<file path="src/rtl/seg_rx.sv">
// rtl/seg_rx.sv - seven-segment bus receiver that rebuilds multi-digit hex frames
// Optional feature macro: SEG_RX_DP_EN (capture the dp bit into frame_dp).
// Ports:
//   clk, rst_n       clock, asynchronous active-low reset
//   seg_in[7:0]      active-low segments a..g (bits 0..6), dp (bit 7)
//   dig_en_n         active-low digit enables, one low bit per valid scan slot
//   frame_data       decoded nibbles, digit i at [4i+3:4i]
//   frame_dp         decoded dp per digit
//   frame_err        per digit: pattern is not a hex glyph
//   frame_blank      per digit: all segments off
//   frame_valid      frame available
//   frame_ready      consumer accepts the frame
//   overrun          sticky: a frame completed while the previous one was pending
module seg_rx #(
   parameter int DIGITS        = 4,
   parameter int STABLE_CYCLES = 8
) (
   input  logic                  clk,
   input  logic                  rst_n,
   input  logic [7:0]            seg_in,
   input  logic [DIGITS-1:0]     dig_en_n,
   output logic [4*DIGITS-1:0]   frame_data,
   output logic [DIGITS-1:0]     frame_dp,
   output logic [DIGITS-1:0]     frame_err,
   output logic [DIGITS-1:0]     frame_blank,
   output logic                  frame_valid,
   input  logic                  frame_ready,
   output logic                  overrun
);

   typedef enum logic [1:0] {IDLE, SETTLE, HELD} state_t;

   localparam logic [7:0] LAST_CNT = 8'(STABLE_CYCLES - 1);

   logic [7:0]          seg_pin;
   logic [7:0]          seg_s1_q, seg_s1_d, seg_s2_q, seg_s2_d, seg_p_q, seg_p_d;
   logic [DIGITS-1:0]   en_s1_q, en_s1_d, en_s2_q, en_s2_d, en_p_q, en_p_d;
   state_t              state_q, state_d;
   logic [7:0]          cnt_q, cnt_d;
   logic [DIGITS-1:0]   mask_q, mask_d;
   logic [4*DIGITS-1:0] sh_data_q, sh_data_d, frame_data_q, frame_data_d;
   logic [DIGITS-1:0]   sh_dp_q, sh_dp_d, frame_dp_q, frame_dp_d;
   logic [DIGITS-1:0]   sh_err_q, sh_err_d, frame_err_q, frame_err_d;
   logic [DIGITS-1:0]   sh_blank_q, sh_blank_d, frame_blank_q, frame_blank_d;
   logic                valid_q, valid_d, overrun_q, overrun_d;

   logic [DIGITS-1:0]   en_act;
   logic                en_ok, changed, capture, frame_done, accept;
   logic [6:0]          lit;
   logic [3:0]          dec_nib;
   logic                dec_err, dec_blank, dec_dp;

`ifdef SEG_RX_DP_EN
   assign seg_pin = seg_in;
`else
   // dp forced high so it never disturbs stability detection or capture
   assign seg_pin = {seg_in[7] | 1'b1, seg_in[6:0]};
`endif

   // Synchronizer and previous-sample registers
   always_comb begin
      seg_s1_d = seg_pin;
      seg_s2_d = seg_s1_q;
      seg_p_d  = seg_s2_q;
      en_s1_d  = dig_en_n;
      en_s2_d  = en_s1_q;
      en_p_d   = en_s2_q;
   end

   assign en_act  = ~en_s2_q;
   assign en_ok   = (en_act != '0) && ((en_act & (en_act - DIGITS'(1))) == '0);
   assign changed = (seg_s2_q != seg_p_q) || (en_s2_q != en_p_q);

   // Glyph decode of the lit segments
   assign lit = ~seg_s2_q[6:0];
   always_comb begin
      dec_nib   = 4'h0;
      dec_err   = 1'b0;
      dec_blank = 1'b0;
      dec_dp    = ~seg_s2_q[7];
      case (lit)
         7'h3F: dec_nib = 4'h0;
         7'h06: dec_nib = 4'h1;
         7'h5B: dec_nib = 4'h2;
         7'h4F: dec_nib = 4'h3;
         7'h66: dec_nib = 4'h4;
         7'h6D: dec_nib = 4'h5;
         7'h7D: dec_nib = 4'h6;
         7'h07: dec_nib = 4'h7;
         7'h7F: dec_nib = 4'h8;
         7'h6F: dec_nib = 4'h9;
         7'h77: dec_nib = 4'hA;
         7'h7C: dec_nib = 4'hB;
         7'h39: dec_nib = 4'hC;
         7'h5E: dec_nib = 4'hD;
         7'h79: dec_nib = 4'hE;
         7'h71: dec_nib = 4'hF;
         7'h00: dec_blank = 1'b1;
         default: dec_err = 1'b1;
      endcase
   end

   // Scan FSM: next state
   always_comb begin
      state_d = state_q;
      cnt_d   = cnt_q;
      if (changed) begin
         cnt_d   = 8'd0;
         state_d = en_ok ? SETTLE : IDLE;
      end else begin
         case (state_q)
            IDLE:    cnt_d = 8'd0;
            SETTLE:  if (cnt_q == LAST_CNT) state_d = HELD;
                     else                   cnt_d = cnt_q + 8'd1;
            default: ;
         endcase
      end
   end

   // Scan FSM: outputs
   always_comb begin
      capture = (state_q == SETTLE) && !changed && (cnt_q == LAST_CNT);
   end

   // Shadow slots, slot-seen mask and frame handshake
   assign frame_done = &mask_q;
   assign accept     = valid_q && frame_ready;

   always_comb begin
      mask_d        = frame_done ? '0 : mask_q;
      sh_data_d     = sh_data_q;
      sh_dp_d       = sh_dp_q;
      sh_err_d      = sh_err_q;
      sh_blank_d    = sh_blank_q;
      frame_data_d  = frame_data_q;
      frame_dp_d    = frame_dp_q;
      frame_err_d   = frame_err_q;
      frame_blank_d = frame_blank_q;
      valid_d       = valid_q;
      overrun_d     = overrun_q;

      if (capture) begin
         for (int i = 0; i < DIGITS; i++) begin
            if (en_act[i]) begin
               sh_data_d[4*i +: 4] = dec_nib;
               sh_dp_d[i]          = dec_dp;
               sh_err_d[i]         = dec_err;
               sh_blank_d[i]       = dec_blank;
               mask_d[i]           = 1'b1;
            end
         end
      end

      if (frame_done) begin
         if (valid_q && !frame_ready) begin
            overrun_d = 1'b1;      // pending frame kept, new one dropped
         end else begin
            frame_data_d  = sh_data_q;
            frame_dp_d    = sh_dp_q;
            frame_err_d   = sh_err_q;
            frame_blank_d = sh_blank_q;
            valid_d       = 1'b1;
            if (accept) overrun_d = 1'b0;
         end
      end else if (accept) begin
         valid_d   = 1'b0;
         overrun_d = 1'b0;
      end
   end

   always_ff @(posedge clk or negedge rst_n) begin
      if (!rst_n) begin
         seg_s1_q      <= '1;
         seg_s2_q      <= '1;
         seg_p_q       <= '1;
         en_s1_q       <= '1;
         en_s2_q       <= '1;
         en_p_q        <= '1;
         state_q       <= IDLE;
         cnt_q         <= 8'd0;
         mask_q        <= '0;
         sh_data_q     <= '0;
         sh_dp_q       <= '0;
         sh_err_q      <= '0;
         sh_blank_q    <= '0;
         frame_data_q  <= '0;
         frame_dp_q    <= '0;
         frame_err_q   <= '0;
         frame_blank_q <= '0;
         valid_q       <= 1'b0;
         overrun_q     <= 1'b0;
      end else begin
         seg_s1_q      <= seg_s1_d;
         seg_s2_q      <= seg_s2_d;
         seg_p_q       <= seg_p_d;
         en_s1_q       <= en_s1_d;
         en_s2_q       <= en_s2_d;
         en_p_q        <= en_p_d;
         state_q       <= state_d;
         cnt_q         <= cnt_d;
         mask_q        <= mask_d;
         sh_data_q     <= sh_data_d;
         sh_dp_q       <= sh_dp_d;
         sh_err_q      <= sh_err_d;
         sh_blank_q    <= sh_blank_d;
         frame_data_q  <= frame_data_d;
         frame_dp_q    <= frame_dp_d;
         frame_err_q   <= frame_err_d;
         frame_blank_q <= frame_blank_d;
         valid_q       <= valid_d;
         overrun_q     <= overrun_d;
      end
   end

   assign frame_data  = frame_data_q;
   assign frame_dp    = frame_dp_q;
   assign frame_err   = frame_err_q;
   assign frame_blank = frame_blank_q;
   assign frame_valid = valid_q;
   assign overrun     = overrun_q;

endmodule

</file>
<file path="config.mk">
export PLATFORM = ihp-sg13g2
export DESIGN_NAME = seg_rx
export DESIGN_NICKNAME = d
export VERILOG_FILES = /design/src/rtl/seg_rx.sv
export SDC_FILE = /design/constraint.sdc
export NUM_CORES = 1
export LEC_CHECK = 0
export BUFFER_PORTS_ARGS = -buffer_cell sg13g2_buf_4
export CORE_UTILIZATION = 40
export CTS_BUF_LIST = sg13g2_buf_4 sg13g2_buf_8
export CTS_CLUSTER_DIAMETER = 30
export DETAILED_ROUTE_END_ITERATION = 16
export MAX_ROUTING_LAYER = Metal4
export PLACE_DENSITY = 0.57
export RECOVER_POWER = 25
export SYNTH_ARGS = -nofsm -noshare
export SYNTH_HDL_FRONTEND = slang
export SYNTH_SLANG_ARGS = --single-unit
export TNS_END_PERCENT = 20
</file>
<file path="constraint.sdc">
create_clock -name clk -period 1.3 [get_ports clk]
set_input_delay 0.195 -clock clk [delete_from_list [all_inputs] [get_ports clk]]
set_output_delay 0.195 -clock clk [all_outputs]
set_load 0.02 [all_outputs]
</file>
==> Yosys cells after proc, flatten, opt, wreduce, memory -nomap -nowiden <==
Cells that the tools add are included.
{ "totals": {"reg_bits": 97, "in_bits": 15, "out_inout_bits": 30, "elab_cells": 102} }
{ "classes": {"n_addsub": 2, "n_eq_ne": 22, "mux": 22, "bitwise_logic": 4, "n_reduce_logical": 26} }
{ "op_table": {"columns": ["cell", "n"], "rows": [
  ["== test 7 bit (second input constant)", 12],
  ["one-hot mux 4 bit (15 select lines)", 1],
  ["OR reduction 17 bit", 1],
  ["2-to-1 mux 8 bit", 2],
  ["one-hot mux 8 bit (2 select lines)", 1],
  ["== test 7 x 3 -> 1 bit (second input constant)", 2],
  ["== test 7 x 6 -> 1 bit (second input constant)", 2],
  ["AND reduction 2 bit", 7],
  ["2-to-1 mux 1 bit", 13],
  ["adder 8 x 1 -> 8 bit (second input constant)", 1],
  ["== test 8 x 3 -> 1 bit (second input constant)", 1],
  ["2-to-1 mux 4 bit", 2],
  ["zero test 7 bit", 1],
  ["!= test 7 bit", 1],
  ["NOT 7 bit", 1],
  ["2-to-1 mux 2 bit", 3],
  ["nonzero test 2 bit", 3],
  ["logical AND 1 bit", 5],
  ["AND reduction 5 bit", 1],
  ["bitwise AND 4 bit", 1],
  ["zero test 4 bit", 1],
  ["!= test 4 bit", 1],
  ["NOT 4 bit", 1],
  ["AND reduction 4 bit", 1],
  ["other kinds (10)", 11]
]} }

==> Longest topological paths before layout <==
{ "depth": {"depth_word": 7, "depth_mapped": 8, "ltp_nobuf": 5} }

==> Worst setup path after synthesis <==
No wires, ideal clock.
{ "synth_path": {"path_type": "reg-to-reg", "start": "register cnt_q[0]", "end": "register sh_data_q[4]", "setup_ns": 0.123, "t_arrival_ns": 1.005, "t_required_ns": 1.177, "slack_ns": 0.172, "stages_incl_launch_ff": 7, "path_buffers": 1, "period_less_slack_ns": 1.128, "cell_sequence": "dfrbpq_1 > and3_1 > and4_1 > buf_4 > nand2_1 > nor2_2 > mux2_1"} }
{ "synth_via": {"elab_chain_cells": 3} }
{ "synth_rtl": {"columns": ["item", "line", "rtl"], "rows": [
  ["from (decl)", "39", "logic [7:0] cnt_q, cnt_d;"],
  ["from (signal assigned)", "200", "cnt_q <= cnt_d;"],
  ["== test 8 x 3 -> 1 bit", "122", "capture = (state_q == SETTLE) && !changed && (cnt_q == LAST_CNT);"],
  ["logical AND 1 bit", "122", null],
  ["AND reduction 2 bit (no source line)", null, null],
  ["to (signal assigned)", "202", "sh_data_q <= sh_data_d;"],
  ["to (decl)", "41", "logic [4*DIGITS-1:0] sh_data_q, sh_data_d, frame_data_q, frame_data_d;"]
]} }
No other way between the ends.
A chain may end at the register's enable or synchronous reset.

==> Final worst setup path <==
{ "layout_path": {"start": "register cnt_q[2]", "end": "register cnt_q[1]"} }
{ "layout_via": {"elab_chain_cells": 3} }
{ "layout_rtl": {"columns": ["item", "line", "rtl"], "rows": [
  ["== test 8 x 3 -> 1 bit", "113", "SETTLE: if (cnt_q == LAST_CNT) state_d = HELD;"],
  ["!= test 3 bit (no source line)", null, null],
  ["AND reduction 2 bit (no source line)", null, null]
]} }
No other way between the ends.

==> impl_metrics.yaml <==
detailed_routing:
  dr.first_iter.drc_count: 137
  via_per_inst: 5.66
  wire_per_inst_um: 23.4
  drt_first_pass_iters: 4
  drc: 0
  antenna_left: 0
  wl_mm: 10.4
  num_vias: 2524
critical_path:
  critPathLaunchType: "flip-flop"
  end_kind: "flip-flop"
  required_ps: 1510
  critPathMaxFanout: 6
  crit_arrival_ps: 1400
  path_class: "flip-flop to flip-flop"
place:
  place_congestion: 0.581
  place_area_um2: 8330
  port_buffers: 39
  dp_cells: 402
  dp_hpwl_mm: 7.69
  preCtsSetupSlack_ps: 46.3
cts:
  clkTransAtPathRegs_ps: 40
  cts_tree: "done"
  cts_buffers: 17
  clock_latency_ps: 340
  cts.sinks: 97
  htree_levels: 4
  clockBufferDepth: 2
  cts_root_buf: "buf_4"
timing:
  fin_ws_ps: 105
  whs_ps: 137
  hold_viol_final: 0
  fin_crit_sh_pct: 91.9
  setup_violations: 0
  grt_setup_unrepaired: "no"
  worstMarginPinSlew_ps: 238
  fmaxAchievable_ghz: 0.837
  drv_slew: 0
  finClkSkew_ps: 6.24
  drv_fanout: 1
  relSlewSlack_pct: 90.5
  final.setup.tns_ps: 0
  fin_crit_ps: 1190
yosys:
  seq_area_frac_synth_pct: 64.0
  syn_avg_cell_area_um2: 23.1
  syn-cell-area_um2: 7420
  yosysTopAreaCellShare_pct: 64.0
  yosys-top-cells-area: "dfrbpq_1 (64%), mux2_1 (12%), xor2_1 (2.5%)"
  synth_common_cells: "dfrbpq_1 (97), mux2_1 (48), inv_1 (18)"
  synth.most_common_cell: "dfrbpq_1"
  ys_types: 33
  syn_inst: 321
  synth_area_leader_cell: "dfrbpq_1"
  ys_seq_elements: 97
  synth_flop_cell: "dfrbpq_1"
  yosysWarnings: 1
floorplan:
  placementRows: 35
  die_height_um: 171
  initial_core_util_pct: 41.3
  ios: 45
  coreArea_um2: 18000
  die-area_um2: 29300
  die_w_um: 171
  tap_cells: 0
pwr:
  power_density_nw_per_um2: 662
  seqPwrFrac_pct: 68.0
  power.switching_uw: 867
  internal-power_mw: 5.10
  clkPwrFrac_pct: 28.5
  netSwitchingFraction_pct: 14.5
  max-vdd-ir-drop_uv: 5030
  pwr-share-comb_pct: 3.5
  leakage_nw: 623
  power.total_mw: 5.97
layout:
  area_delta_synth_final_pct: 21.5
  n_antenna_cell: 0
  final_area_um2: 9020
  nFillCells: 967
  final_cells: 446
  fin_nets: 448
  final_util_pct: 50.2
  drive_above_1_share_pct: 20.6
global_route:
  antenna_found_initial: 0
  grt_max_degree: 17
  grt_overflow_total: 0
  grt_pass1_wl_mm: 17.5
  use_metal3_pct: 8.55
  grt_util_all_layers_pct: 7.29
  grt_pass1_vias: 2814
  grt.busiest_layer: "Metal2"
  use_metal4_pct: 0
  use_metal2_pct: 13.0
status:
  status: "complete, but fails checks"
  failed_checks: "max-fanout violations"
run:
  drv_cap: 0
worst_hold_path:
  hp-class: "input port to asynchronous set/reset pin"
-- kinds of logic (layout without fill, tap and decap cells) --
group | after synthesis | after routing | share of synthesized area, %
xor+xnor | 14 | 14 | 2.74
mux | 52 | 52 | 12.8
buf+inv | 37 | 159 | 4.40
compound gates | 36 | 36 | 5.13
flops | 97 | 97 | 64.0
other cells | 1 | 4 | 0.0978
simple gates | 84 | 84 | 10.8
-- placed cells by master (no fill, tap or decap), types with 9 or more instances in the layout --
cell,instances
nand2_1,14
a21oi_1,11
mux2_1,48
xor2_1,13
o21ai_1,9
nor3_1,12
buf_8,22
dfrbpq_1,96
buf_2,13
nor2_1,15
buf_4,41
buf_1,38
inv_1,33
dlygate4sd3_1,12
-- final timing paths --
kind | from | endpoint | slack [ps] | cells after the start
min in group clk | seg_s1_q[1]$_DFF_PN1_ | seg_p_d[1]$_DFF_PN1_ | 190 | 0
max in group asynchronous | rst_n | frame_data[13]$_DFFE_PN0P_ | 630 | 3
min | rst_n | cnt_q[4]$_DFFE_PN0P_ | 140 | 1
max reg2reg | cnt_q[2]$_DFFE_PN0P_ | cnt_q[1]$_DFFE_PN0P_ | 110 | 6
min reg2reg | seg_s1_q[1]$_DFF_PN1_ | seg_p_d[1]$_DFF_PN1_ | 190 | 0
max | cnt_q[2]$_DFFE_PN0P_ | cnt_q[1]$_DFFE_PN0P_ | 110 | 6
-- power groups by stage --
stage / Combinational (mW) / Sequential, mW / Clock, mW
after global placement: 0.183 / 4.10 / 0
after detailed placement: 0.186 / 4.10 / 0
final: 0.209 / 4.06 / 1.70
after CTS: 0.208 / 4.06 / 1.75
after floorplan: 0.0926 / 4.10 / 0
after global routing: 0.234 / 4.06 / 1.87
-- layout make-up --
| cell class | instances | area (µm²) | share of cell area, % |
|---|---|---|---|
| multi-input cells | 186 | 2350 | 26.1 |
| clock inverters | 15 | 81.6 | 0.905 |
| tie cells | 4 | 29.0 | 0.322 |
| flip-flops and latches | 97 | 4750 | 52.7 |
| repair buffers | 109 | 1310 | 14.5 |
| inverters | 18 | 98.0 | 1.09 |
| clock buffers | 17 | 392 | 4.35 |
-- worst max-delay path: stages (launching register included) --
cell	delay (ps)
dfrbpq_1	220
and3_1	190
and4_2	210
buf_1	120
or2_2	150
a22oi_1	90
nor2_1	80
-- flip-flops by register name, summed over array words and instances (netlist names) --
name	cells
frame_blank	4
sh_data_q	16
frame_valid	1
cnt_q	8
en_p_d	4
seg_p_d	7
seg_p_q	7
seg_s1_q	7
overrun	1
sh_err_q	4
en_s1_q	4
frame_data	16
frame_err	4
state_q	2
en_p_q	4
mask_q	4
sh_blank_q	4
-- layer usage --
metal | wire length [µm] | part of all wire, %
Metal5 | 0 | 0
Metal4 | 128 | 1.2
Metal3 | 4830 | 46
Metal2 | 5490 | 53
-- timing repair --
action	4_1_cts	5_1_grt
setup endpoints to repair	0	19
resized for setup	0	12
setup buffers	0	0
endpoints found under the hold margin	11	1
hold buffers	11	1
No activity file was read; power rests on OpenSTA's default activity.
